This run uses the ASAP7 PDK with modified .lib files. The gates' delay, capacitance and power values were changed, so the results differ from those of the original ASAP7. The other PDK files (.lef, .gds, wire RC) are unchanged.

### config.mk
export PLATFORM = asap7
export DESIGN_NAME = modo_sequencer_flat
export DESIGN_NICKNAME = d
export VERILOG_FILES = /design/src/rtl/modo_sequencer_pkg.sv /design/src/rtl/modo_sequencer_if.sv /design/src/rtl/modo_sequencer_rr_arb2.sv /design/src/rtl/modo_sequencer.sv /design/src/flat_wrapper.sv
export SDC_FILE = /design/constraint.sdc
export NUM_CORES = 1
export LEC_CHECK = 0
export ABC_AREA = 1
export BUFFER_PORTS_ARGS = -buffer_cell BUFx2_ASAP7_75t_R
export CORE_UTILIZATION = 25
export CORNER = TC
export CTS_BUF_LIST = BUFx16f_ASAP7_75t_R
export DETAILED_ROUTE_END_ITERATION = 7
export GPL_ROUTABILITY_DRIVEN = 1
export GPL_TIMING_DRIVEN = 0
export SYNTH_ARGS = -nofsm -noshare
export SYNTH_HDL_FRONTEND = slang
export SYNTH_SLANG_ARGS = --single-unit
export TC_NLDM_LIB_FILES = /design/modified/asap7sc7p5t_AO_RVT_TT_nldm_211120.lib /design/modified/asap7sc7p5t_INVBUF_RVT_TT_nldm_220122.lib /design/modified/asap7sc7p5t_OA_RVT_TT_nldm_211120.lib /design/modified/asap7sc7p5t_SIMPLE_RVT_TT_nldm_211120.lib /design/modified/asap7sc7p5t_SEQ_RVT_TT_nldm_220123.lib
### constraint.sdc
# times in ps, capacitances in fF
create_clock -name clk -period 838 [get_ports clk]
set_input_delay 41.9 -clock clk [delete_from_list [all_inputs] [get_ports clk]]
set_output_delay 41.9 -clock clk [all_outputs]
set_load 2 [all_outputs]
### src/rtl/modo_sequencer_pkg.sv
// Shared definitions for the MODO sequencer slice.
//   W / SW       : counter data width and step-count field width
//   MODO_*       : mode codes understood by the MODO 4-bit counter
//   LOAD_MODE    : the code that makes MODO load its d input
//   state_e      : sequencer FSM states
package modo_sequencer_pkg;

    localparam int W  = 4;
    localparam int SW = 4;

    localparam logic [1:0] MODO_UP   = 2'b00;
    localparam logic [1:0] MODO_DOWN = 2'b01;
    localparam logic [1:0] MODO_HOLD = 2'b10;
    localparam logic [1:0] MODO_LOAD = 2'b11;
    localparam logic [1:0] LOAD_MODE = MODO_LOAD;

    typedef enum logic [1:0] {
        ST_IDLE = 2'd0,
        ST_LOAD = 2'd1,
        ST_RUN  = 2'd2,
        ST_DONE = 2'd3
    } state_e;

endpackage

### src/rtl/modo_sequencer_if.sv
// Client-side handshake bundle for the MODO sequencer.
//   req_x/mode_x/init_x/steps_x : request and job fields from client A/B
//   gnt_x                       : client owns the counter
//   done_x                      : one-cycle pulse, result/wrap valid
//   result/wrap                 : final count and wrap flag of last job
//   busy                        : sequencer is not idle
// master = client side, slave = sequencer side.
interface modo_sequencer_if;
    import modo_sequencer_pkg::*;

    logic          req_a;
    logic [1:0]    mode_a;
    logic [W-1:0]  init_a;
    logic [SW-1:0] steps_a;
    logic          req_b;
    logic [1:0]    mode_b;
    logic [W-1:0]  init_b;
    logic [SW-1:0] steps_b;
    logic          gnt_a;
    logic          gnt_b;
    logic          done_a;
    logic          done_b;
    logic [W-1:0]  result;
    logic          wrap;
    logic          busy;

    modport master (
        output req_a, mode_a, init_a, steps_a,
        output req_b, mode_b, init_b, steps_b,
        input  gnt_a, gnt_b, done_a, done_b, result, wrap, busy
    );

    modport slave (
        input  req_a, mode_a, init_a, steps_a,
        input  req_b, mode_b, init_b, steps_b,
        output gnt_a, gnt_b, done_a, done_b, result, wrap, busy
    );

endinterface

### src/rtl/modo_sequencer_rr_arb2.sv
// Two-way round-robin arbiter.
//   clk, rst  : clock, async active-low reset (pointer returns to A)
//   req_a/b   : current requests
//   advance   : pulse when a job finishes; pointer moves to the other client
//   served_b  : which client the finishing job belonged to
//   pick_b    : 1 when B wins the current arbitration
module modo_sequencer_rr_arb2 (
    input  logic clk,
    input  logic rst,
    input  logic req_a,
    input  logic req_b,
    input  logic advance,
    input  logic served_b,
    output logic pick_b
);

    logic ptr_b;

    always_ff @(posedge clk or negedge rst) begin
        if (!rst) begin
            ptr_b <= 1'b0;
        end else if (advance) begin
            ptr_b <= ~served_b;
        end
    end

    // A lone requester always wins; the pointer only breaks ties.
    assign pick_b = req_b & (~req_a | ptr_b);

endmodule

### src/rtl/modo_sequencer.sv
// Two-client sequencer in front of one MODO 4-bit mode counter.
//   clk, rst          : clock, async active-low reset
//   cif (slave)       : client requests, grants, done pulses, result/wrap, busy
//   cnt_enable/modo/d : drive to the MODO counter
//   cnt_q, cnt_rco    : count and ripple-carry back from MODO
//
// state | meaning
// IDLE  | counter idle, arbitrate and latch winner's job
// LOAD  | one cycle, counter loads init
// RUN   | counter runs latched mode for `steps` edges
// DONE  | one cycle, capture count, pulse done, advance pointer
module modo_sequencer
    import modo_sequencer_pkg::*;
(
    input  logic            clk,
    input  logic            rst,
    modo_sequencer_if.slave cif,
    output logic            cnt_enable,
    output logic [1:0]      cnt_modo,
    output logic [W-1:0]    cnt_d,
    input  logic [W-1:0]    cnt_q,
    input  logic            cnt_rco
);

    state_e        state;
    state_e        state_nxt;
    logic          owner_b;
    logic [1:0]    mode_l;
    logic [W-1:0]  init_l;
    logic [SW-1:0] steps_l;
    logic [SW-1:0] remaining;
    logic          wrap_acc;
    logic [W-1:0]  result_r;
    logic          wrap_r;
    logic          done_a_r;
    logic          done_b_r;
    logic          pick_b;
    logic          any_req;

    assign any_req = cif.req_a | cif.req_b;

    modo_sequencer_rr_arb2 u_arb (
        .clk      (clk),
        .rst      (rst),
        .req_a    (cif.req_a),
        .req_b    (cif.req_b),
        .advance  (state == ST_DONE),
        .served_b (owner_b),
        .pick_b   (pick_b)
    );

    always_ff @(posedge clk or negedge rst) begin
        if (!rst) begin
            state <= ST_IDLE;
        end else begin
            state <= state_nxt;
        end
    end

    always_comb begin
        state_nxt  = state;
        cnt_enable = 1'b0;
        cnt_modo   = 2'b00;
        cnt_d      = '0;
        case (state)
            ST_IDLE: begin
                if (any_req) begin
                    state_nxt = ST_LOAD;
                end
            end
            ST_LOAD: begin
                cnt_enable = 1'b1;
                cnt_modo   = LOAD_MODE;
                cnt_d      = init_l;
                // A load-mode job or a zero-length job has nothing to run.
                if (steps_l == '0 || mode_l == LOAD_MODE) begin
                    state_nxt = ST_DONE;
                end else begin
                    state_nxt = ST_RUN;
                end
            end
            ST_RUN: begin
                cnt_enable = 1'b1;
                cnt_modo   = mode_l;
                cnt_d      = init_l;
                if (remaining == SW'(1)) begin
                    state_nxt = ST_DONE;
                end
            end
            ST_DONE: begin
                state_nxt = ST_IDLE;
            end
            default: begin
                state_nxt = ST_IDLE;
            end
        endcase
    end

    always_ff @(posedge clk or negedge rst) begin
        if (!rst) begin
            owner_b   <= 1'b0;
            mode_l    <= 2'b00;
            init_l    <= '0;
            steps_l   <= '0;
            remaining <= '0;
            wrap_acc  <= 1'b0;
            result_r  <= '0;
            wrap_r    <= 1'b0;
            done_a_r  <= 1'b0;
            done_b_r  <= 1'b0;
        end else begin
            done_a_r <= 1'b0;
            done_b_r <= 1'b0;
            case (state)
                ST_IDLE: begin
                    if (any_req) begin
                        owner_b <= pick_b;
                        mode_l  <= pick_b ? cif.mode_b  : cif.mode_a;
                        init_l  <= pick_b ? cif.init_b  : cif.init_a;
                        steps_l <= pick_b ? cif.steps_b : cif.steps_a;
                    end
                end
                ST_LOAD: begin
                    wrap_acc  <= 1'b0;
                    remaining <= steps_l;
                end
                ST_RUN: begin
                    remaining <= remaining - SW'(1);
                    wrap_acc  <= wrap_acc | cnt_rco;
                end
                ST_DONE: begin
                    result_r <= cnt_q;
                    wrap_r   <= wrap_acc;
                    done_a_r <= ~owner_b;
                    done_b_r <= owner_b;
                end
                default: begin
                end
            endcase
        end
    end

    assign cif.busy   = (state != ST_IDLE);
    assign cif.gnt_a  = (state != ST_IDLE) & ~owner_b;
    assign cif.gnt_b  = (state != ST_IDLE) &  owner_b;
    assign cif.done_a = done_a_r;
    assign cif.done_b = done_b_r;
    assign cif.result = result_r;
    assign cif.wrap   = wrap_r;

endmodule

### src/flat_wrapper.sv
// flat-port wrapper written by rule: the top's interface ports become plain ports
module modo_sequencer_flat import modo_sequencer_pkg::*;
  (clk, rst, cnt_enable, cnt_modo, cnt_d, cnt_q, cnt_rco, cif_req_a, cif_mode_a, cif_init_a, cif_steps_a, cif_req_b, cif_mode_b, cif_init_b, cif_steps_b, cif_gnt_a, cif_gnt_b, cif_done_a, cif_done_b, cif_result, cif_wrap, cif_busy);
  modo_sequencer_if cif_i ();
  input  logic clk;
  input  logic rst;
  output logic cnt_enable;
  output logic [1:0] cnt_modo;
  output logic [W-1:0] cnt_d;
  input  logic [W-1:0] cnt_q;
  input  logic cnt_rco;
  input wire logic [$bits(cif_i.req_a)-1:0] cif_req_a;
  input wire logic [$bits(cif_i.mode_a)-1:0] cif_mode_a;
  input wire logic [$bits(cif_i.init_a)-1:0] cif_init_a;
  input wire logic [$bits(cif_i.steps_a)-1:0] cif_steps_a;
  input wire logic [$bits(cif_i.req_b)-1:0] cif_req_b;
  input wire logic [$bits(cif_i.mode_b)-1:0] cif_mode_b;
  input wire logic [$bits(cif_i.init_b)-1:0] cif_init_b;
  input wire logic [$bits(cif_i.steps_b)-1:0] cif_steps_b;
  output wire logic [$bits(cif_i.gnt_a)-1:0] cif_gnt_a;
  output wire logic [$bits(cif_i.gnt_b)-1:0] cif_gnt_b;
  output wire logic [$bits(cif_i.done_a)-1:0] cif_done_a;
  output wire logic [$bits(cif_i.done_b)-1:0] cif_done_b;
  output wire logic [$bits(cif_i.result)-1:0] cif_result;
  output wire logic [$bits(cif_i.wrap)-1:0] cif_wrap;
  output wire logic [$bits(cif_i.busy)-1:0] cif_busy;
  assign cif_i.req_a = cif_req_a;
  assign cif_i.mode_a = cif_mode_a;
  assign cif_i.init_a = cif_init_a;
  assign cif_i.steps_a = cif_steps_a;
  assign cif_i.req_b = cif_req_b;
  assign cif_i.mode_b = cif_mode_b;
  assign cif_i.init_b = cif_init_b;
  assign cif_i.steps_b = cif_steps_b;
  assign cif_gnt_a = cif_i.gnt_a;
  assign cif_gnt_b = cif_i.gnt_b;
  assign cif_done_a = cif_i.done_a;
  assign cif_done_b = cif_i.done_b;
  assign cif_result = cif_i.result;
  assign cif_wrap = cif_i.wrap;
  assign cif_busy = cif_i.busy;
  modo_sequencer u_core (.clk(clk), .rst(rst), .cif(cif_i), .cnt_enable(cnt_enable), .cnt_modo(cnt_modo), .cnt_d(cnt_d), .cnt_q(cnt_q), .cnt_rco(cnt_rco));
endmodule
### asap7_excerpts/config.mk
# Excerpt of asap7/config.mk
# The design's config.mk overrides what is set with ?=.
export DONT_USE_CELLS          = *x1p*_ASAP7* *xp*_ASAP7*
export DONT_USE_CELLS          += SDF* ICG*
export MIN_ROUTING_LAYER       ?= M2
export MIN_CLK_ROUTING_LAYER   ?= M4
export MAX_ROUTING_LAYER       ?= M7
### asap7_excerpts/tech.lef
# Excerpt of asap7/lef/asap7_tech_1x_201209.lef
LAYER M1
  TYPE ROUTING ;
  DIRECTION VERTICAL ;
  PITCH 0.036 ;
  WIDTH 0.018 ;
END M1
LAYER M2
  TYPE ROUTING ;
  DIRECTION HORIZONTAL ;
  WIDTH 0.018 ;
  PITCH 0.045 0.036 ;
END M2
LAYER M3
  TYPE ROUTING ;
  DIRECTION VERTICAL ;
  PITCH 0.036 ;
  WIDTH 0.018 ;
END M3
LAYER M4
  TYPE ROUTING ;
  DIRECTION HORIZONTAL ;
  PITCH 0.048 ;
  WIDTH 0.024 ;
END M4
LAYER M5
  TYPE ROUTING ;
  DIRECTION VERTICAL ;
  PITCH 0.048 ;
  WIDTH 0.024 ;
END M5
LAYER M6
  TYPE ROUTING ;
  DIRECTION HORIZONTAL ;
  PITCH 0.064 ;
  WIDTH 0.032 ;
END M6
LAYER M7
  TYPE ROUTING ;
  DIRECTION VERTICAL ;
  PITCH 0.064 ;
  WIDTH 0.032 ;
  TYPE ROUTING ;
  DIRECTION VERTICAL ;
END M7
# Excerpt of asap7/lef/asap7sc7p5t_28_R_1x_220121a.lef
SITE asap7sc7p5t
  CLASS CORE ;
  SIZE 0.054 BY 0.270 ;
END asap7sc7p5t
### asap7_excerpts/setRC.tcl
# Excerpt of asap7/setRC.tcl
# Resistance in kohm and capacitance in fF, per um of wire. Final timing uses extracted values instead.
set_layer_rc -layer M2 -resistance 4.62311E-02 -capacitance 1.84542E-01
set_layer_rc -layer M3 -resistance 3.63251E-02 -capacitance 1.53955E-01
set_layer_rc -layer M4 -resistance 2.03083E-02 -capacitance 1.89434E-01
set_layer_rc -layer M5 -resistance 1.93005E-02 -capacitance 1.71593E-01
set_layer_rc -layer M6 -resistance 1.18619E-02 -capacitance 1.76146E-01
set_layer_rc -layer M7 -resistance 1.25311E-02 -capacitance 1.47030E-01
set_wire_rc -signal -resistance 3.23151E-02 -capacitance 1.73323E-01
set_wire_rc -clock -resistance 5.13971E-02 -capacitance 1.44549E-01
### asap7_excerpts/modified/cells.lib
/* modified .lib (not the original values) */
/* An excerpt, not the whole library; the values are the modified ones that the flow read. It holds,
   for a selection of cell families, the type with the most total area after synthesis of run 1. It
   also covers part of the worst setup path after layout of run 1. Delay tables are given for some
   arcs of that path, cut to the rows and columns near its slews and loads. The other tables are
   samples, cut to their first index points. Units and nominal conditions, the same in each file,
   are given once. Other cells, attributes and tables are omitted. */
/* /design/modified/asap7sc7p5t_AO_RVT_TT_nldm_211120.lib (modified) */
library (asap7sc7p5t_AO_RVT_TT_nldm_211120) {
  delay_model : table_lookup;
  capacitive_load_unit (1,ff);
  leakage_power_unit : "1pW";
  time_unit : "1ps";
  voltage_unit : "1V";
  nom_voltage : 0.7;
  lu_table_template (delay_template_7x7_x1) {
    variable_1 : input_net_transition;
    variable_2 : total_output_net_capacitance;
  }
  cell (AO21x1_ASAP7_75t_R) {
    area : 0.08748;
    leakage_power () {
      value : 202.626;
    }
    pin (Y) {
      direction : output;
      function : "(A1 * A2) + (B)";
      max_capacitance : 46.08;
      timing () {
        related_pin : "A1";
        timing_sense : positive_unate;
        timing_type : combinational;
        cell_rise (delay_template_7x7_x1) {
          index_1 ("5, 10");
          index_2 ("0.72, 1.44");
          values ( \
            "25.411, 30.3986", \
            "27.0995, 32.0846" \
          );
        }
      }
    }
    pin (A1) {
      direction : input;
      capacitance : 0.517103;
    }
    pin (A2) {
      direction : input;
      capacitance : 0.530119;
    }
    pin (B) {
      direction : input;
      capacitance : 0.530785;
    }
  }
}
/* /design/modified/asap7sc7p5t_INVBUF_RVT_TT_nldm_220122.lib (modified) */
library (asap7sc7p5t_INVBUF_RVT_TT_nldm_211120) {
  lu_table_template (delay_template_7x7_x1) {
    variable_1 : input_net_transition;
    variable_2 : total_output_net_capacitance;
  }
  cell (BUFx2_ASAP7_75t_R) {
    area : 0.0729;
    pin (Y) {
      direction : output;
      function : "A";
      max_capacitance : 92.16;
      timing () {
        related_pin : "A";
        timing_sense : positive_unate;
        timing_type : combinational;
        cell_fall (delay_template_7x7_x1) {
          index_1 ("20, 40");
          index_2 ("1.44, 2.88");
          values ( \
            "44.5701, 50.1517", \
            "56.6073, 62.4984" \
          );
        }
      }
    }
    pin (A) {
      direction : input;
      capacitance : 0.560993;
    }
  }
  cell (BUFx6f_ASAP7_75t_R) {
    area : 0.1458;
    leakage_power () {
      value : 990.438;
    }
    pin (Y) {
      direction : output;
      function : "A";
      max_capacitance : 184.32;
    }
    pin (A) {
      direction : input;
      capacitance : 1.26301;
    }
  }
  cell (INVx1_ASAP7_75t_R) {
    area : 0.04374;
    leakage_power () {
      value : 59.3442;
    }
    pin (Y) {
      direction : output;
      function : "!A";
      max_capacitance : 46.08;
      timing () {
        related_pin : "A";
        timing_sense : negative_unate;
        timing_type : combinational;
        cell_rise (delay_template_7x7_x1) {
          index_1 ("20, 40, 80, 160");
          index_2 ("1.44, 2.88, 5.76");
          values ( \
            "24.5824, 34.075, 52.2566", \
            "33.3247, 45.4601, 64.3387", \
            "45.2785, 62.3725, 87.4546", \
            "61.6706, 85.4282, 120.381" \
          );
        }
      }
    }
    pin (A) {
      direction : input;
      capacitance : 0.743914;
    }
  }
  cell (INVx2_ASAP7_75t_R) {
    area : 0.05832;
    pin (Y) {
      direction : output;
      function : "!A";
      max_capacitance : 92.16;
      timing () {
        related_pin : "A";
        timing_sense : negative_unate;
        timing_type : combinational;
        cell_rise (delay_template_7x7_x1) {
          index_1 ("80, 160");
          index_2 ("5.76, 11.52, 23.04");
          values ( \
            "61.3415, 86.7291, 124.74", \
            "84.1434, 119.272, 170.19" \
          );
        }
      }
    }
    pin (A) {
      direction : input;
      capacitance : 1.43137;
    }
  }
}
/* /design/modified/asap7sc7p5t_OA_RVT_TT_nldm_211120.lib (modified) */
library (asap7sc7p5t_OA_RVT_TT_nldm_211120) {
  lu_table_template (delay_template_7x7_x1) {
    variable_1 : input_net_transition;
    variable_2 : total_output_net_capacitance;
  }
  power_lut_template (power_template_7x7_x1) {
    variable_1 : input_transition_time;
    variable_2 : total_output_net_capacitance;
  }
  cell (OAI21x1_ASAP7_75t_R) {
    area : 0.11664;
    leakage_power () {
      value : 298.381;
    }
    pin (Y) {
      direction : output;
      function : "(!A1 * !A2) + (!B)";
      max_capacitance : 46.08;
      timing () {
        related_pin : "A2";
        timing_sense : negative_unate;
        timing_type : combinational;
        cell_fall (delay_template_7x7_x1) {
          index_1 ("20, 40, 80, 160");
          index_2 ("0.72, 1.44, 2.88");
          values ( \
            "12.5646, 15.2529, 20.1732", \
            "15.8902, 19.1376, 24.8323", \
            "20.2302, 24.576, 31.7347", \
            "25.6161, 31.4155, 41.1827" \
          );
        }
      }
      internal_power () {
        related_pin : "B";
        when : "(!A1 * A2)";
        rise_power (power_template_7x7_x1) {
          index_1 ("5, 10, 20");
          index_2 ("0.72, 1.44");
          values ( \
            "0.176808, 0.178707", \
            "0.171658, 0.175098", \
            "0.16942, 0.170425" \
          );
        }
      }
    }
    pin (A1) {
      direction : input;
      capacitance : 1.09015;
    }
    pin (A2) {
      direction : input;
      capacitance : 0.933447;
    }
    pin (B) {
      direction : input;
      capacitance : 1.22568;
    }
  }
}
/* /design/modified/asap7sc7p5t_SIMPLE_RVT_TT_nldm_211120.lib (modified) */
library (asap7sc7p5t_SIMPLE_RVT_TT_nldm_211120) {
  lu_table_template (delay_template_7x7_x1) {
    variable_1 : input_net_transition;
    variable_2 : total_output_net_capacitance;
  }
  power_lut_template (power_template_7x7_x1) {
    variable_1 : input_transition_time;
    variable_2 : total_output_net_capacitance;
  }
  cell (NAND2x1_ASAP7_75t_R) {
    area : 0.08748;
    leakage_power () {
      value : 183.383;
    }
    pin (Y) {
      direction : output;
      function : "(!A) + (!B)";
      max_capacitance : 46.08;
      timing () {
        related_pin : "A";
        timing_sense : negative_unate;
        timing_type : combinational;
        cell_rise (delay_template_7x7_x1) {
          index_1 ("5, 10");
          index_2 ("0.72, 1.44");
          values ( \
            "15.0468, 19.3449", \
            "17.5341, 21.9733" \
          );
        }
      }
    }
    pin (A) {
      direction : input;
      capacitance : 0.940674;
    }
    pin (B) {
      direction : input;
      capacitance : 0.940814;
    }
  }
  cell (NOR2x1_ASAP7_75t_R) {
    area : 0.08748;
    leakage_power () {
      value : 192.027;
    }
    pin (Y) {
      direction : output;
      function : "(!A * !B)";
      max_capacitance : 46.08;
      internal_power () {
        related_pin : "B";
        rise_power (power_template_7x7_x1) {
          index_1 ("5, 10");
          index_2 ("0.72, 1.44, 2.88");
          values ( \
            "0.155095, 0.158135, 0.160319", \
            "0.150178, 0.154855, 0.156152" \
          );
        }
      }
    }
    pin (A) {
      direction : input;
      capacitance : 0.881197;
    }
    pin (B) {
      direction : input;
      capacitance : 0.895118;
    }
  }
  cell (NOR2x2_ASAP7_75t_R) {
    area : 0.1458;
    pin (Y) {
      direction : output;
      function : "(!A * !B)";
      max_capacitance : 92.16;
      timing () {
        related_pin : "B";
        timing_sense : negative_unate;
        timing_type : combinational;
        cell_fall (delay_template_7x7_x1) {
          index_1 ("40, 80, 160");
          index_2 ("5.76, 11.52");
          values ( \
            "40.0411, 55.6434", \
            "53.6314, 74.3087", \
            "72.1907, 100.617" \
          );
        }
      }
    }
    pin (A) {
      direction : input;
      capacitance : 1.6991;
    }
    pin (B) {
      direction : input;
      capacitance : 1.80473;
    }
  }
  cell (TIEHIx1_ASAP7_75t_R) {
    area : 0.04374;
    leakage_power () {
      value : 1.2188;
    }
    pin (H) {
      direction : output;
      function : "1";
    }
  }
  cell (XOR2x2_ASAP7_75t_R) {
    area : 0.16038;
    leakage_power () {
      value : 557.557;
    }
    pin (Y) {
      direction : output;
      function : "(A * !B) + (!A * B)";
      max_capacitance : 92.16;
      timing () {
        related_pin : "A";
        timing_sense : positive_unate;
        timing_type : combinational;
        when : "!B";
        cell_rise (delay_template_7x7_x1) {
          index_1 ("5, 10");
          index_2 ("1.44, 2.88, 5.76");
          values ( \
            "34.492, 40.3417, 50.3671", \
            "36.2983, 42.1439, 52.1692" \
          );
        }
      }
    }
    pin (A) {
      direction : input;
      capacitance : 1.07738;
    }
    pin (B) {
      direction : input;
      capacitance : 1.13728;
    }
  }
}
/* /design/modified/asap7sc7p5t_SEQ_RVT_TT_nldm_220123.lib (modified) */
library (asap7sc7p5t_SEQ_RVT_TT_nldm_220123) {
  lu_table_template (delay_template_7x7) {
    variable_1 : input_net_transition;
    variable_2 : total_output_net_capacitance;
  }
  power_lut_template (passive_power_template_7x1) {
    variable_1 : input_transition_time;
  }
  cell (DFFASRHQNx1_ASAP7_75t_R) {
    area : 0.37908;
    leakage_power () {
      value : 591.538;
    }
    pin (QN) {
      direction : output;
      function : "IQN";
      max_capacitance : 46.08;
      timing () {
        related_pin : "CLK";
        timing_sense : non_unate;
        timing_type : rising_edge;
        cell_fall (delay_template_7x7) {
          index_1 ("10, 20, 40");
          index_2 ("2.88, 5.76");
          values ( \
            "98.5919, 117.796", \
            "103.398, 122.605", \
            "111.503, 130.715" \
          );
        }
      }
    }
    pin (CLK) {
      direction : input;
      capacitance : 0.416609;
      internal_power () {
        when : "(!D * !RESETN * !SETN * !QN)";
        rise_power (passive_power_template_7x1) {
          index_1 ("5, 10, 20");
          values ( \
            "0.141517, 0.139977, 0.137391" \
          );
        }
      }
    }
    pin (D) {
      direction : input;
      capacitance : 0.505511;
    }
    pin (RESETN) {
      direction : input;
      capacitance : 0.665811;
    }
    pin (SETN) {
      direction : input;
      capacitance : 0.971505;
    }
    ff (IQN,IQNN) {
      clear : "!SETN";
      clocked_on : "CLK";
      next_state : "!D";
      preset : "!RESETN";
    }
  }
}
# results with the modified .lib
; Yosys cells after proc, flatten, opt, wreduce, memory -nomap -nowiden
; Cells that the tools add are included.
[word_totals]
out_inout_bits = 17
elab_cells = 50
regBits = 26
[classes]
n_reduce_logical = 8
addsub = 1
n_eq_ne = 7
n_bitwise = 8
mux = 14
[op_table]
columns = operator, count
row1 = two-way mux 4 bit, 3
row2 = case mux 2 bit (4 select lines), 1
row3 = case mux 4 bit (2 select lines), 1
row4 = == test 2 bit (second input constant), 3
row5 = two-way mux 2 bit, 3
row6 = == test 4 x 1 -> 1 bit (second input constant), 1
row7 = logical NOT 4 bit, 1
row8 = two-way mux 1 bit, 4
row9 = inequality test 2 x 1 -> 1 bit (second input constant), 2
row10 = case mux 2 bit (2 select lines), 1
row11 = AND reduction 2 bit, 2
row12 = nonzero test 2 bit, 2
row13 = subtractor 4 x 1 -> 4 bit (second input constant), 1
row14 = bitwise AND 1 bit, 3
row15 = OR 1 bit, 3
row16 = == test 2 x 1 -> 1 bit (second input constant), 1
row17 = logical NOT 2 bit, 1
row18 = NOT 1 bit, 2
row19 = case mux 1 bit (2 select lines), 1
row20 = OR reduction 2 bit, 1
row21 = logical OR 1 bit, 1

; Logic depth before layout (Yosys ltp)
; Gate-level depths: netlist of run 1.
[depth]
ltp_word = 4
mapped_depth = 6

; Cells and area by module
; Synthesis of run 1 repeated with hierarchy kept, for this count alone.
[hier_totals]
hier_cells = 175
hier_area_um2 = 23.488
[by_module_without_submodules]
columns = mod, seq_area_each_um2, cells_each, n_inst, area_per_inst_um2
row1 = modo_sequencer, 9.477, 165, 1, 22.380
row2 = modo_sequencer_rr_arb2, 0.379, 10, 1, 1.108

; Worst setup path after synthesis of run 1
; OpenSTA, ideal clock, no wires.
[synth_timing]
path_type = flip-flop to flip-flop
startpoint = register u_core.state[0]
endpoint = register u_core.remaining[0]
period_less_slack_ps = 371.3
arrival_time_ps = 331.6
path_stages_with_launch = 6
required_ps = 798.3
path_slack_ps = 466.7
path_buffers = 0
cell_sequence = DFFASRHQNx1 -> INVx2 -> NOR2x2 -> INVx1 -> OA21x2 -> OAI21x1
[synth_between]
elab_chain_len = 2
[synth_rtl]
columns = item, line_no
row1 = start: declaration, modo_sequencer.sv:25  ; state_e state;
row2 = start signal: assignment, modo_sequencer.sv:56  ; state <= state_nxt;
row3 = == test 2 bit or == test 2 x 1 -> 1 bit (tied branches), modo_sequencer.sv:114  ; case (state)
row4 = case mux 4 bit (2 select lines) or nonzero test 2 bit (tied branches), n/a
row5 = end signal: assignment, modo_sequencer.sv:125  ; remaining <= steps_l;
row6 = end signal: assignment, modo_sequencer.sv:128  ; remaining <= remaining - SW'(1);
row7 = end: declaration, modo_sequencer.sv:31  ; logic [SW-1:0] remaining;
; Parallel ways exist; a longest one is shown, timed or not.
; A chain may end at the register's enable or synchronous reset.

; Worst setup path after layout of run 1
[layout_timing]
startpoint = register u_core.state[0]
endpoint = output port cnt_modo[0]
[layout_between]
elab_chain_len = 2
[layout_rtl]
columns = item, line_no
row1 = == test 2 bit or == test 2 x 1 -> 1 bit (tied branches), modo_sequencer.sv:65  ; case (state)
row2 = case mux 2 bit (2 select lines) (*), modo_sequencer.sv:65
row3 = end: declaration, flat_wrapper.sv:8  ; output logic [1:0] cnt_modo;
; Every way passes the cells marked *; elsewhere a longest branch is shown, timed or not.

; Use of the excerpt's cells after synthesis of run 1
[synth_cells_by_type]
columns = lib_cell, count, area_um2
row1 = DFFASRHQNx1, 26, 9.856
row2 = OAI21x1, 34, 3.966
row3 = NOR2x1, 24, 2.100
row4 = NAND2x1, 18, 1.575
row5 = INVx1, 24, 1.050
row6 = AO21x1, 7, 0.612
row7 = NOR2x2, 3, 0.437
row8 = XOR2x2, 2, 0.321
row9 = BUFx6f, 2, 0.292
row10 = INVx2, 2, 0.117
row11 = BUFx2, 1, 0.073
row12 = TIEHIx1, 1, 0.044
row13 = types not in the excerpt (7), 18, 2.289
row14 = total, 162, 22.730

; Worst setup path after layout of run 1, arc by arc
; Extracted parasitics: loads include the wires, and delays are computed at the effective capacitance, not at the whole load.
[layout_path_start]
path_type = flip-flop to output port
launch_clock_arrival_ps = 73.2
[layout_path_arcs]
columns = lib_cell, arc, edges, wire_delay_in_ps, input_slew_ps, fanout, load_fF, cell_delay_ps, out_arrival_ps
row1 = DFFASRHQNx1, CLK to QN, rise to fall, 0.0, 20.8, 4, 5.64, 122.0, 195.2
row2 = INVx2, A to Y, fall to rise, 0.3, 81.5, 8, 11.23, 85.5, 281.0
row3 = NOR2x2, B to Y, rise to fall, 1.2, 107.5, 6, 6.95, 64.5, 346.6
row4 = INVx1, A to Y, fall to rise, 0.8, 74.0, 3, 2.71, 57.8, 405.2
row5 = OAI21x1, A2 to Y, rise to fall, 0.3, 68.1, 1, 0.91, 20.0, 425.5
row6 = BUFx2, A to Y, fall to fall, 0.1, 26.9, 1, 2.19, 51.6, 477.2
[layout_path_end]
arrival_time_ps = 477.4
required_ps = 796.1
path_slack_ps = 318.7

# results with the modified .lib
==> impl_metrics.sql, run 1 <==
INSERT INTO impl_metrics (metric_group, metric, value, unit) VALUES
('timing', 'slew_viol_final', '0', ''),
('clocking', 'clock_transition_at_the_registers_of_the_reported_paths', '21', 'ps'),
('worst_hold_path', 'holdCritPathClass', 'primary input to asynchronous set/reset pin', ''),
('timing', 'timing.final.hold_violations', '3', ''),
('timing', 'final.min_clock_period', '519.3', 'ps'),
('timing', 'timing.final.setup_violations', '0', ''),
('run_status', 'result_of_the_run', 'finished, violations left', ''),
('placement', 'io_buffer_count', '45', ''),
('clocking', 'cts-root-to-sink-buffers', '2', ''),
('route', 'drt-initial-drc-count', '14', ''),
('timing', 'final_critical_path_setup_slack', '318.7', 'ps'),
('cells_and_area', 'drive_above_1_share', '0.3125', ''),
('clocking', 'cts.root.buffer_cell', 'BUFx16f', ''),
('route', 'detail_route.wirelength', '441', 'µm'),
('power_and_ir_drop', 'static-leakage-power', '41.53', 'nW'),
('route', 'ant_nets', '0', ''),
('power_and_ir_drop', 'sequentialPowerShare', '0.251', ''),
('timing', 'fin_crit_sh', '0.6197', ''),
('power_and_ir_drop', 'clock_share_of_power', '0.135', ''),
('clocking', 'tritoncts', 'built', ''),
('logic_synthesis', 'synth.largest_area_cell', 'DFFASRHQNx1', ''),
('power_and_ir_drop', 'p_comb_frac', '0.614', ''),
('setup_path', 'path_max_fanout', '8', ''),
('grt', 'grtUsageTotal', '0.04259', ''),
('job', 'max_cap_violations', '0', ''),
('logic_synthesis', 'synth.ff_latch_count', '26', ''),
('cells_and_area', 'most-common-layout-cells', 'BUFx2, OAI21x1, DFFASRHQNx1, TIEHIx1', ''),
('setup_path', 'worstRegToRegCells', '5', ''),
('route', 'drcViolationCount', '0', ''),
('timing', 'final.setup.tns', '0', 'ps'),
('logic_synthesis', 'register_area_share_after_synthesis', '0.4336', ''),
('floorplanning', 'floorplan.core_area', '89.81', 'µm²'),
('timing', 'worst_slew_margin_rel', '0.3769', ''),
('logic_synthesis', 'synthTopCellsByArea', 'DFFASRHQNx1, OAI21x1, NOR2x1', ''),
('timing', 'timing_worst_slew_pin_value', '199.4', 'ps'),
('logic_synthesis', 'synth.yosys.warnings', '1', ''),
('clocking', 'clkSinkCount', '26', ''),
('power_and_ir_drop', 'power.ir.vdd_worst', '1.458', 'mV'),
('floorplanning', 'starting_density_of_the_core', '0.2531', ''),
('route', 'vias', '1590', ''),
('power_and_ir_drop', 'power.net_switching', '0.1125', 'mW'),
('grt', 'grt_pass1_wl', '726', 'µm'),
('logic_synthesis', 'netlist.area_leader.share', '0.4336', ''),
('grt', 'globalRouteOverflowTotal', '0', ''),
('run_status', 'violations', 'hold timing', ''),
('timing', 'clock-skew-final', '3.251', 'ps'),
('cells_and_area', 'post-route-cell-area', '30.47', 'µm²'),
('logic_synthesis', 'synth.avg_cell_area', '0.1403', 'µm²'),
('setup_path', 'critPathKind', 'register to primary output', ''),
('clocking', 'ctsHtreeMaxLevel', '1', ''),
('clocking', 'post_cts.resized_instances', '0', ''),
('power_and_ir_drop', 'design_power_total', '0.1975', 'mW'),
('floorplanning', 'floorplan.die.width', '11.54', 'µm'),
('route', 'drt_pass1_iterations', '2', ''),
('cells_and_area', 'layoutNonFillerInstCount', '310', ''),
('timing', 'rsz_0062_raised_after_global_routing', 'false', ''),
('timing', 'fin_hold_ws', '-0.3243', 'ps'),
('route', 'drt-vias-per-instance', '5.129', ''),
('cells_and_area', 'final_common_cell', 'BUFx2', ''),
('clocking', 'insertion_delay', '73', 'ps'),
('cells_and_area', 'multi_input_comb_area', '10.96', 'µm²'),
('route', 'route.detailed.wl_per_inst', '1.423', 'µm'),
('placement', 'dpl_worst_slack', '402.8', 'ps'),
('grt', 'maximum_number_of_pins_on_one_net_before_global_route_repair', '27', ''),
('cells_and_area', 'count_of_fill_cells_added_during_filler_insertion', '465', ''),
('timing', 'achievable-frequency', '1926', 'MHz'),
('cells_and_area', 'num-nets-final', '271', ''),
('floorplanning', 'placement_rows', '35', ''),
('placement', 'post_dp_cell_area', '29.15', 'µm²'),
('floorplanning', 'floorplan_die_height', '11.54', 'µm'),
('placement', 'post_detail_place_hpwl', '352.3', 'µm');
[Yosys cell counts (all sizes together)]
cell / n
AO21: 7
AO22: 1
AOI21: 2
BUF: 4
DFFASRHQN: 26
INV: 27
NAND2: 20
NAND3: 3
NOR2: 27
OA21: 8
OAI21: 34
TIEHI: 1
XOR2: 2
[metal layers]
layer | global-route usage | up-vias | wire length, µm | share of wire
M1 | - | 640 | - | -
M2 | 0.09158 | 863 | 178 | 0.40
M3 | 0.08103 | 66 | 203 | 0.46
M4 | 0.01913 | 21 | 39 | 0.088
M5 | 0.01765 | 0 | 20 | 0.045
M6 | 0 | 0 | 0 | 0
M7 | 0 | - | 0 | 0
[area by class of cell]
cell class              count  area share
clock buffers               3     0.03158
plain buffers               4     0.02057
flip-flops and latches     26      0.3234
inverters                  27     0.04067
repair buffers             50      0.1196
multi-input cells         104      0.3598
tie cells                  26     0.03732
well taps                  70     0.06699
[power by group through the flow]
stage                     sequential (mW)  clock [mW]  combinational [mW]
after floorplan                    0.0490           0              0.0985
after global placement             0.0503           0               0.122
after detailed placement           0.0504           0               0.123
after CTS                          0.0500      0.0268               0.124
after global routing               0.0514      0.0278               0.130
final                              0.0497      0.0266               0.121
[cell families (layout without fill, tap and decap cells)]
kind of cell,count (synthesis),count (layout),synth area share
AND/OR/NAND/NOR,50,50,0.2149
XOR/XNOR,2,2,0.01411
other,1,26,0.001924
AO/OA/AOI/OAI,52,52,0.2534
buffers and inverters,31,84,0.08210
flip-flops,26,26,0.4336
[registers in the layout, indices dropped and copies added, names as in the netlist]
name / count
u_core.init_l: 4
u_core.owner_b: 1
u_core.cif.done_b: 1
u_core.cif.result: 4
u_core.mode_l: 2
u_core.steps_l: 4
u_core.u_arb.ptr_b: 1
u_core.remaining: 4
u_core.cif.done_a: 1
u_core.wrap_acc: 1
u_core.state: 2
u_core.cif.wrap: 1
[path summary, 6_finish.rpt]
check	startpoint	endpoint	slack, ps
max	u_core.state[0]$_DFFE_PN0P_	cnt_modo[0]	319
min	rst	u_core.cif.wrap$_DFFE_PN0P_	-0.3
max reg2reg	u_core.state[0]$_DFFE_PN0P_	u_core.cif.result[2]$_DFFE_PN0P_	442
min reg2reg	u_core.u_arb.ptr_b$_DFFE_PN0P_	u_core.u_arb.ptr_b$_DFFE_PN0P_	92
max in group asynchronous	rst	u_core.init_l[0]$_DFFE_PN0P_	796
min in group clk	cif_steps_a[0]	u_core.steps_l[0]$_DFFE_PN0P_	0.3
[worst max-delay path, stage by stage, from the launching register on]
cell	delay, ps
DFFASRHQNx1	122
INVx2	85
NOR2x2	64
INVx1	58
OAI21x1	20
BUFx2	52
(Power assumes the default switching activity.)
==> run 2: changes to the inputs <==
==> constraint.sdc (replaced) <==
# times in ps, capacitances in fF
create_clock -name clk -period 485 [get_ports clk]
set_input_delay 24.25 -clock clk [delete_from_list [all_inputs] [get_ports clk]]
set_output_delay 24.25 -clock clk [all_outputs]
set_load 2 [all_outputs]
# results with the modified .lib
==> run 2 against run 1 <==
The run now ends clean. Power increased by 81%. Worst setup slack got worse by 290 ps. Highest routed layer unchanged. Register-to-register slack got worse by 360 ps. Cell area rose by 5.9%.
==> impl_metrics.sql, run 2 (same netlist as run 1, synthesis figures left out) <==
INSERT INTO impl_metrics (metric_group, metric, value, unit) VALUES
('setup_path', 'path_max_fanout', '10', ''),
('worst_hold_path', 'holdCritStartpoint', 'cif_req_a', ''),
('placement', 'gp_congestion', '0.4869', ''),
('setup_path', 'worst_flop_to_flop_path_endpoint', 'u_core.mode_l[0]$_DFFE_PN0P_', ''),
('grt', 'gr-max-usage-layer', 'M2', ''),
('route', 'route.detailed.wl_per_inst', '1.380', 'µm'),
('floorplanning', 'floorplan.core_area', '89.81', 'µm²'),
('cells_and_area', 'synthToLayoutAreaGrowth', '42.02', '%'),
('timing', 'rsz_0062_raised_after_global_routing', 'false', ''),
('grt', 'first_global_vias', '1707', ''),
('setup_path', 'instance_count_on_the_critical_path', '5', ''),
('floorplanning', 'boundaryPins', '46', ''),
('timing', 'final_critical_path_setup_slack', '32.53', 'ps'),
('timing', 'timing_worst_slew_pin_value', '201.2', 'ps'),
('route', 'detail_route.wirelength', '461', 'µm'),
('grt', 'grt_use_m3', '0.08789', ''),
('setup_path', 'crit_chain', 'BUFx6f, NAND2x2, INVx1, NOR2x1, BUFx2', ''),
('setup_path', 'worstRegToRegCells', '6', ''),
('clocking', 'clock_transition_at_the_registers_of_the_reported_paths', '20', 'ps'),
('setup_path', 'crit_family', 'buffers and inverters', ''),
('clocking', 'cts.root.buffer_cell', 'BUFx16f', ''),
('clocking', 'clkSinkCount', '26', ''),
('floorplanning', 'floorplan_die_height', '11.54', 'µm'),
('clocking', 'tritoncts', 'built', ''),
('setup_path', 'capturing_element_type_of_the_critical_path', 'primary output', ''),
('setup_path', 'cp_data_required_time', '461', 'ps'),
('cells_and_area', 'antenna_cells', '0', ''),
('grt', 'grt.m4_usage', '0.01644', ''),
('route', 'vias', '1688', ''),
('setup_path', 'startpoint_type', 'register', ''),
('placement', 'post_detail_place_hpwl', '352.3', 'µm'),
('cells_and_area', 'final_common_cell', 'BUFx2', ''),
('route', 'drt-initial-drc-count', '9', ''),
('clocking', 'cts_made_buffers', '3', ''),
('setup_path', 'setup.reg_to_reg.worst_slack', '79', 'ps'),
('setup_path', 'cp_slowest_stage_delay', '89', 'ps'),
('worst_hold_path', 'min_delay_worst_endpoint', 'u_core.owner_b$_DFFE_PN0P_', ''),
('power_and_ir_drop', 'power.ir.vdd_worst', '2.771', 'mV'),
('clocking', 'insertion_delay', '73', 'ps'),
('worst_hold_path', 'holdCritPathClass', 'primary input to register', ''),
('timing', 'achievable-frequency', '2210', 'MHz'),
('run_status', 'result_of_the_run', 'finished, final reports clean', ''),
('setup_path', 'critical_path.slowest_cell', 'DFFASRHQNx1', ''),
('cells_and_area', 'drive_above_1_share', '0.3750', ''),
('route', 'ant_nets', '0', ''),
('timing', 'final.min_clock_period', '452.5', 'ps'),
('timing', 'timing.final.setup_violations', '0', ''),
('setup_path', 'worstPathArrival', '428', 'ps'),
('power_and_ir_drop', 'static-leakage-power', '45.85', 'nW'),
('timing', 'fin_crit_sh', '0.9329', ''),
('grt', 'maximum_number_of_pins_on_one_net_before_global_route_repair', '27', ''),
('clocking', 'ctsHtreeMaxLevel', '1', ''),
('timing', 'slew_viol_final', '0', ''),
('job', 'max_cap_violations', '0', ''),
('timing', 'final.setup.tns', '0', 'ps'),
('setup_path', 'critPathKind', 'register to primary output', ''),
('route', 'drt-vias-per-instance', '5.054', ''),
('worst_hold_path', 'hold_depth', '4', ''),
('route', 'drt_pass1_iterations', '2', ''),
('cells_and_area', 'num-nets-final', '295', ''),
('grt', 'grtUsageTotal', '0.04458', ''),
('timing', 'worst_slew_margin_rel', '0.3713', ''),
('floorplanning', 'placement_rows', '35', ''),
('placement', 'io_buffer_count', '45', ''),
('timing', 'clock-skew-final', '3.211', 'ps'),
('floorplanning', 'starting_density_of_the_core', '0.2531', ''),
('power_and_ir_drop', 'pwr_density_cell', '11090', 'nW/µm²'),
('grt', 'grt_pass1_wl', '766', 'µm'),
('placement', 'dpl_worst_slack', '67.42', 'ps'),
('setup_path', 'critical_path.n_buffers_inverters', '3', ''),
('cells_and_area', 'most-common-layout-cells', 'BUFx2, OAI21x1, DFFASRHQNx1, TIEHIx1', ''),
('grt', 'globalRouteOverflowTotal', '0', ''),
('clocking', 'cts-root-to-sink-buffers', '2', ''),
('setup_path', 'reg2reg_from', 'u_core.state[1]$_DFFE_PN0P_', ''),
('timing', 'timing.final.hold_violations', '0', ''),
('floorplanning', 'floorplan.die.width', '11.54', 'µm'),
('grt', 'gr-usage-m2', '0.09673', ''),
('floorplanning', 'fp.dieArea', '133.1', 'µm²'),
('route', 'drcViolationCount', '0', '');
[run 2: worst max path at each step]
stage / start / end
after global placement: u_core.state[0]$_DFFE_PN0P_ / cnt_modo[0]
final: u_core.state[1]$_DFFE_PN0P_ / cif_gnt_b
after detailed placement: u_core.state[0]$_DFFE_PN0P_ / cnt_modo[0]
after CTS: u_core.state[1]$_DFFE_PN0P_ / cif_gnt_b
after global routing: u_core.state[1]$_DFFE_PN0P_ / cif_gnt_a
after floorplan: u_core.state[0]$_DFFE_PN0P_ / u_core.remaining[0]$_DFFE_PN0P_
[run 2: report_power, final]
group / leakage (nW) / switching [mW] / internal (mW)
sequential: 9.28 / 0.0281 / 0.0580
clock: 3.71 / 0.0217 / 0.0243
combinational: 32.9 / 0.151 / 0.0750
[run 2: worst reg2reg max path: stages (launching register included)]
cell,delay [ps]
DFFASRHQNx1,89
BUFx6f,62
NAND2x2,40
INVx1,77
AO21x1,62
OAI21x1,13
BUFx2,41
[run 2: area by class of cell]
| cell class | count | area [µm²] |
|---|---|---|
| Inverter | 27 | 1.254 |
| Timing Repair Buffer | 74 | 5.438 |
| Buffer | 4 | 0.6269 |
| Sequential cell | 26 | 9.856 |
| Fill cell | 473 | 57.53 |
| Multi-Input combinational cell | 104 | 10.96 |
| Tie cell | 26 | 1.137 |
| Tap cell | 70 | 2.041 |
| Clock buffer | 3 | 0.9623 |
[run 2: what timing repair did]
action                                 CTS  global route
gates resized for setup                  1             0
setup buffers                            3             0
setup endpoints to repair                2             0
endpoints found under the hold margin   41             0
hold buffers                            26             0
[run 2: per-stage QoR]
stage	instance area, µm²	utilization	cells	power, mW	hold WS, ps
after floorplan	23.82	-	187	0.2549	-6.013
after global placement	29.15	0.3245	302	0.2971	64.82
after detailed placement	29.15	0.3245	302	0.2994	65.13
after CTS	32.28	0.3594	334	0.3625	10.77
after global routing	32.28	0.3594	334	0.3802	15.91
final	32.28	0.3594	334	0.3581	11.71
[run 2: layer usage]
layer | share of wire | wire length, µm | vias to the layer above
M1 | - | - | 688
M2 | 0.41 | 190 | 915
M3 | 0.48 | 220 | 64
M4 | 0.065 | 30 | 21
M5 | 0.041 | 19 | 0
M6 | 0 | 0 | 0
M7 | 0 | 0 | -
==> run 3: changes to the inputs <==
--- a/config.mk
+++ b/config.mk
@@ -15,5 +15,7 @@
 export GPL_TIMING_DRIVEN = 0
 export SYNTH_ARGS = -nofsm -noshare
 export SYNTH_HDL_FRONTEND = slang
+export SYNTH_HIERARCHICAL = 1
+export SYNTH_MINIMUM_KEEP_SIZE = 0
 export SYNTH_SLANG_ARGS = --single-unit
 export TC_NLDM_LIB_FILES = /design/modified/asap7sc7p5t_AO_RVT_TT_nldm_211120.lib /design/modified/asap7sc7p5t_INVBUF_RVT_TT_nldm_220122.lib /design/modified/asap7sc7p5t_OA_RVT_TT_nldm_211120.lib /design/modified/asap7sc7p5t_SIMPLE_RVT_TT_nldm_211120.lib /design/modified/asap7sc7p5t_SEQ_RVT_TT_nldm_220123.lib
# results with the modified .lib
==> run 3 against run 2 <==
Sequential share of layout area is 0.18 points higher. Fmax is 0.35% higher. Global-route usage is 0.24 points lower. Largest power group unchanged. Final cell count stayed put. Flip-flop and latch count stayed put. Worst hold slack better by 3.5 ps. Cell area is 0.59% lower. Synthesized cell count is 8.0% higher. Worst setup slack better by 1.6 ps.
==> impl_metrics.sql, run 3 <==
INSERT INTO impl_metrics (metric_group, metric, value, unit) VALUES
('run_status', 'result_of_the_run', 'finished, final reports clean', ''),
('floorplanning', 'starting_density_of_the_core', '0.2571', ''),
('placement', 'io_buffer_count', '45', ''),
('timing', 'achievable-frequency', '2218', 'MHz'),
('cells_and_area', 'most-common-layout-cells', 'BUFx2, INVx1, DFFASRHQNx1, TIEHIx1, NAND2x1', ''),
('clocking', 'cts-root-to-sink-buffers', '2', ''),
('logic_synthesis', 'register_area_share_after_synthesis', '0.4196', ''),
('grt', 'globalRouteOverflowTotal', '0', ''),
('timing', 'fin_crit_sh', '0.9296', ''),
('timing', 'timing_worst_slew_pin_value', '199.9', 'ps'),
('route', 'ant_nets', '0', ''),
('clocking', 'cts.root.buffer_cell', 'BUFx16f', ''),
('clocking', 'cts_made_buffers', '3', ''),
('logic_synthesis', 'post_synth_fa_ha_maj_area_fraction', '0', ''),
('clocking', 'clkSinkCount', '26', ''),
('clocking', 'tritoncts', 'built', ''),
('setup_path', 'crit_chain', 'BUFx6f, INVx2, NOR2x2, AO21x1, BUFx2', ''),
('placement', 'post_detail_place_hpwl', '348.4', 'µm'),
('floorplanning', 'boundaryPins', '46', ''),
('route', 'top_layer', 'M5', ''),
('timing', 'worst_slew_margin_rel', '0.3752', ''),
('clocking', 'cts_post_setup_buffers_inserted', '0', ''),
('timing', 'clock-skew-final', '2.662', 'ps'),
('grt', 'first_global_vias', '1697', ''),
('power_and_ir_drop', 'power.ir.vdd_worst', '2.202', 'mV'),
('placement', 'dp_cells', '314', ''),
('timing', 'final_critical_path_setup_slack', '34.13', 'ps'),
('logic_synthesis', 'synth.largest_area_cell', 'DFFASRHQNx1', ''),
('setup_path', 'cp_data_required_time', '461', 'ps'),
('floorplanning', 'floorplan.core_area', '91.34', 'µm²'),
('logic_synthesis', 'dominantRegCellSynth', 'DFFASRHQNx1', ''),
('cells_and_area', 'count_of_fill_cells_added_during_filler_insertion', '506', ''),
('logic_synthesis', 'netlist.area_leader.share', '0.4196', ''),
('cells_and_area', 'drive_above_1_share', '0.3902', ''),
('clocking', 'ctsHtreeMaxLevel', '1', ''),
('power_and_ir_drop', 'static-leakage-power', '45.55', 'nW'),
('cells_and_area', 'post-route-cell-area', '32.09', 'µm²'),
('logic_synthesis', 'synth.avg_cell_area', '0.1342', 'µm²'),
('setup_path', 'worstPathArrival', '427', 'ps'),
('placement', 'post_dp_cell_area', '29.86', 'µm²'),
('setup_path', 'setup.reg_to_reg.worst_slack', '35', 'ps'),
('logic_synthesis', 'synth_area', '23.49', 'µm²'),
('cells_and_area', 'num-nets-final', '294', ''),
('grt', 'grt_pass1_wl', '747', 'µm'),
('setup_path', 'cp_slowest_stage_delay', '89', 'ps'),
('timing', 'final.min_clock_period', '450.9', 'ps'),
('logic_synthesis', 'synthTopCellsByArea', 'DFFASRHQNx1, OAI21x1, NAND2x1', ''),
('setup_path', 'capturing_element_type_of_the_critical_path', 'primary output', ''),
('timing', 'rsz_0062_raised_after_global_routing', 'false', ''),
('logic_synthesis', 'synth_simple_gate_area_frac', '0.2421', ''),
('clocking', 'insertion_delay', '73', 'ps'),
('job', 'max_cap_violations', '0', ''),
('route', 'drt_pass1_iterations', '4', ''),
('route', 'route.detailed.wl_per_inst', '1.326', 'µm'),
('logic_synthesis', 'synth.most_common_cell', 'INVx1', ''),
('clocking', 'clock_transition_at_the_registers_of_the_reported_paths', '20', 'ps'),
('setup_path', 'startpoint_type', 'register', ''),
('route', 'drt-initial-drc-count', '33', ''),
('timing', 'final.setup.tns', '0', 'ps'),
('cells_and_area', 'final_common_cell', 'BUFx2', ''),
('setup_path', 'reg2reg_from', 'u_core/state[1]$_DFFE_PN0P_', ''),
('setup_path', 'path_max_fanout', '7', ''),
('grt', 'grtUsageTotal', '0.04214', ''),
('setup_path', 'crit_family', 'buffers and inverters', ''),
('setup_path', 'critical_path.n_buffers_inverters', '3', ''),
('placement', 'dpl_worst_slack', '29.78', 'ps'),
('floorplanning', 'floorplan_die_height', '11.69', 'µm'),
('logic_synthesis', 'largest_family_of_logic_cells_by_synthesized_area', 'simple AND/OR/NAND/NOR gates', ''),
('route', 'wl_m4', '34', 'µm'),
('logic_synthesis', 'synth.yosys.warnings', '34', ''),
('route', 'wl_m3', '199', 'µm'),
('cells_and_area', 'antenna_cells', '0', ''),
('logic_synthesis', 'synthCells', '175', ''),
('route', 'vias', '1658', ''),
('route', 'drt-vias-per-instance', '4.964', ''),
('grt', 'maximum_number_of_pins_on_one_net_before_global_route_repair', '27', ''),
('logic_synthesis', 'synth_compound_area_frac', '0.2160', ''),
('setup_path', 'critical_path.slowest_cell', 'DFFASRHQNx1', ''),
('logic_synthesis', 'synth_xor_area_frac', '0.01366', ''),
('power_and_ir_drop', 'pwr_density_cell', '10640', 'nW/µm²'),
('placement', 'gp_congestion', '0.5494', ''),
('timing', 'timing.final.setup_violations', '0', ''),
('power_and_ir_drop', 'design_power_total', '0.3414', 'mW'),
('timing', 'timing.final.hold_violations', '0', ''),
('cells_and_area', 'layoutNonFillerInstCount', '334', ''),
('setup_path', 'critPathKind', 'register to primary output', ''),
('worst_hold_path', 'holdCritPathClass', 'primary input to asynchronous set/reset pin', ''),
('logic_synthesis', 'async_flop_share', '1.000', ''),
('route', 'drcViolationCount', '0', ''),
('floorplanning', 'floorplan.die.width', '11.69', 'µm'),
('floorplanning', 'fp.dieArea', '136.7', 'µm²'),
('floorplanning', 'placement_rows', '35', ''),
('cells_and_area', 'synthToLayoutAreaGrowth', '36.63', '%'),
('logic_synthesis', 'synth_commonest_cells', 'INVx1, DFFASRHQNx1, NAND2x1, OAI21x1, NOR2x1', ''),
('route', 'm2Wirelength', '186', 'µm'),
('logic_synthesis', 'synth.ff_latch_count', '26', ''),
('logic_synthesis', 'synth_cell_type_count', '22', ''),
('timing', 'slew_viol_final', '0', ''),
('route', 'detail_route.wirelength', '443', 'µm'),
('setup_path', 'crit_path_start', 'u_core/state[0]$_DFFE_PN0P_', '');
run 3: changes by cell type in the layout (fill, tap and decap cells not counted), moves of 5 or more:
cell / previous run / this run
AND2x2: 0 / 10
AOI21x1: 2 / 10
BUFx2: 72 / 63
INVx1: 24 / 29
NAND2x1: 18 / 24
NOR2x1: 24 / 17
OAI21x1: 34 / 22
run 3: kinds of logic (layout without fill, tap and decap cells):
family	after synthesis	count (layout)
compound gates	45	45
xor+xnor	2	2
simple gates	60	60
buf+inv	40	105
flops	26	26
other cells	2	26
run 3: repair_timing:
| item | 4_1_cts | 5_1_grt |
|---|---|---|
| gates resized for setup | 0 | 1 |
| endpoints found under the setup margin | 0 | 2 |
| endpoints found under the hold margin | 41 | 0 |
| hold buffers | 16 | 0 |
run 3: path summary, 6_finish.rpt:
kind,to,cells past startpoint
max in group asynchronous,u_core/cif.done_a$_DFF_PN0_,2
min,u_core/cif.wrap$_DFFE_PN0P_,2
max,cnt_modo[1],5
min in group clk,u_core/init_l[0]$_DFFE_PN0P_,4
max reg2reg,u_core/u_arb/ptr_b$_DFFE_PN0P_,8
min reg2reg,u_core/cif.done_b$_DFF_PN0_,1
run 3: metrics by stage:
stage          hold slack [ps]  utilization
2_1_floorplan           -6.013            -
3_3_place_gp             64.69       0.3269
3_5_place_dp             65.08       0.3269
4_1_cts                  15.59       0.3507
5_1_grt                  17.41       0.3513
6_report                 15.22       0.3513
run 3: cell type report:
type,count,area [µm²],area share
inverters,33,1.531,0.04771
multi-input cells,107,11.14,0.3471
well taps,70,2.041,0.06361
clock inverters,1,0.04374,0.001363
tie cells,26,1.137,0.03544
flip-flops and latches,26,9.856,0.3071
plain buffers,7,0.9331,0.02908
repair buffers,61,4.447,0.1386
clock buffers,3,0.9623,0.02999
run 3: worst reg2reg max path, stage by stage, from the launching register on:
cell         delay (ps)
DFFASRHQNx1          87
BUFx6f               56
INVx1                46
NAND2x2              51
BUFx3                74
INVx1                45
INVx2                30
NAND2x2              20
NAND2x2              17
run 3: where the power goes:
group          internal, mW  switching (mW)
Clock                0.0245          0.0219
Combinational        0.0671           0.149
Sequential           0.0562          0.0230
run 3: routing by layer:
layer,track usage,up-vias
M1,-,683
M2,0.09452,883
M3,0.07987,67
M4,0.01764,25
M5,0.01491,0
M6,0,0
M7,0,-
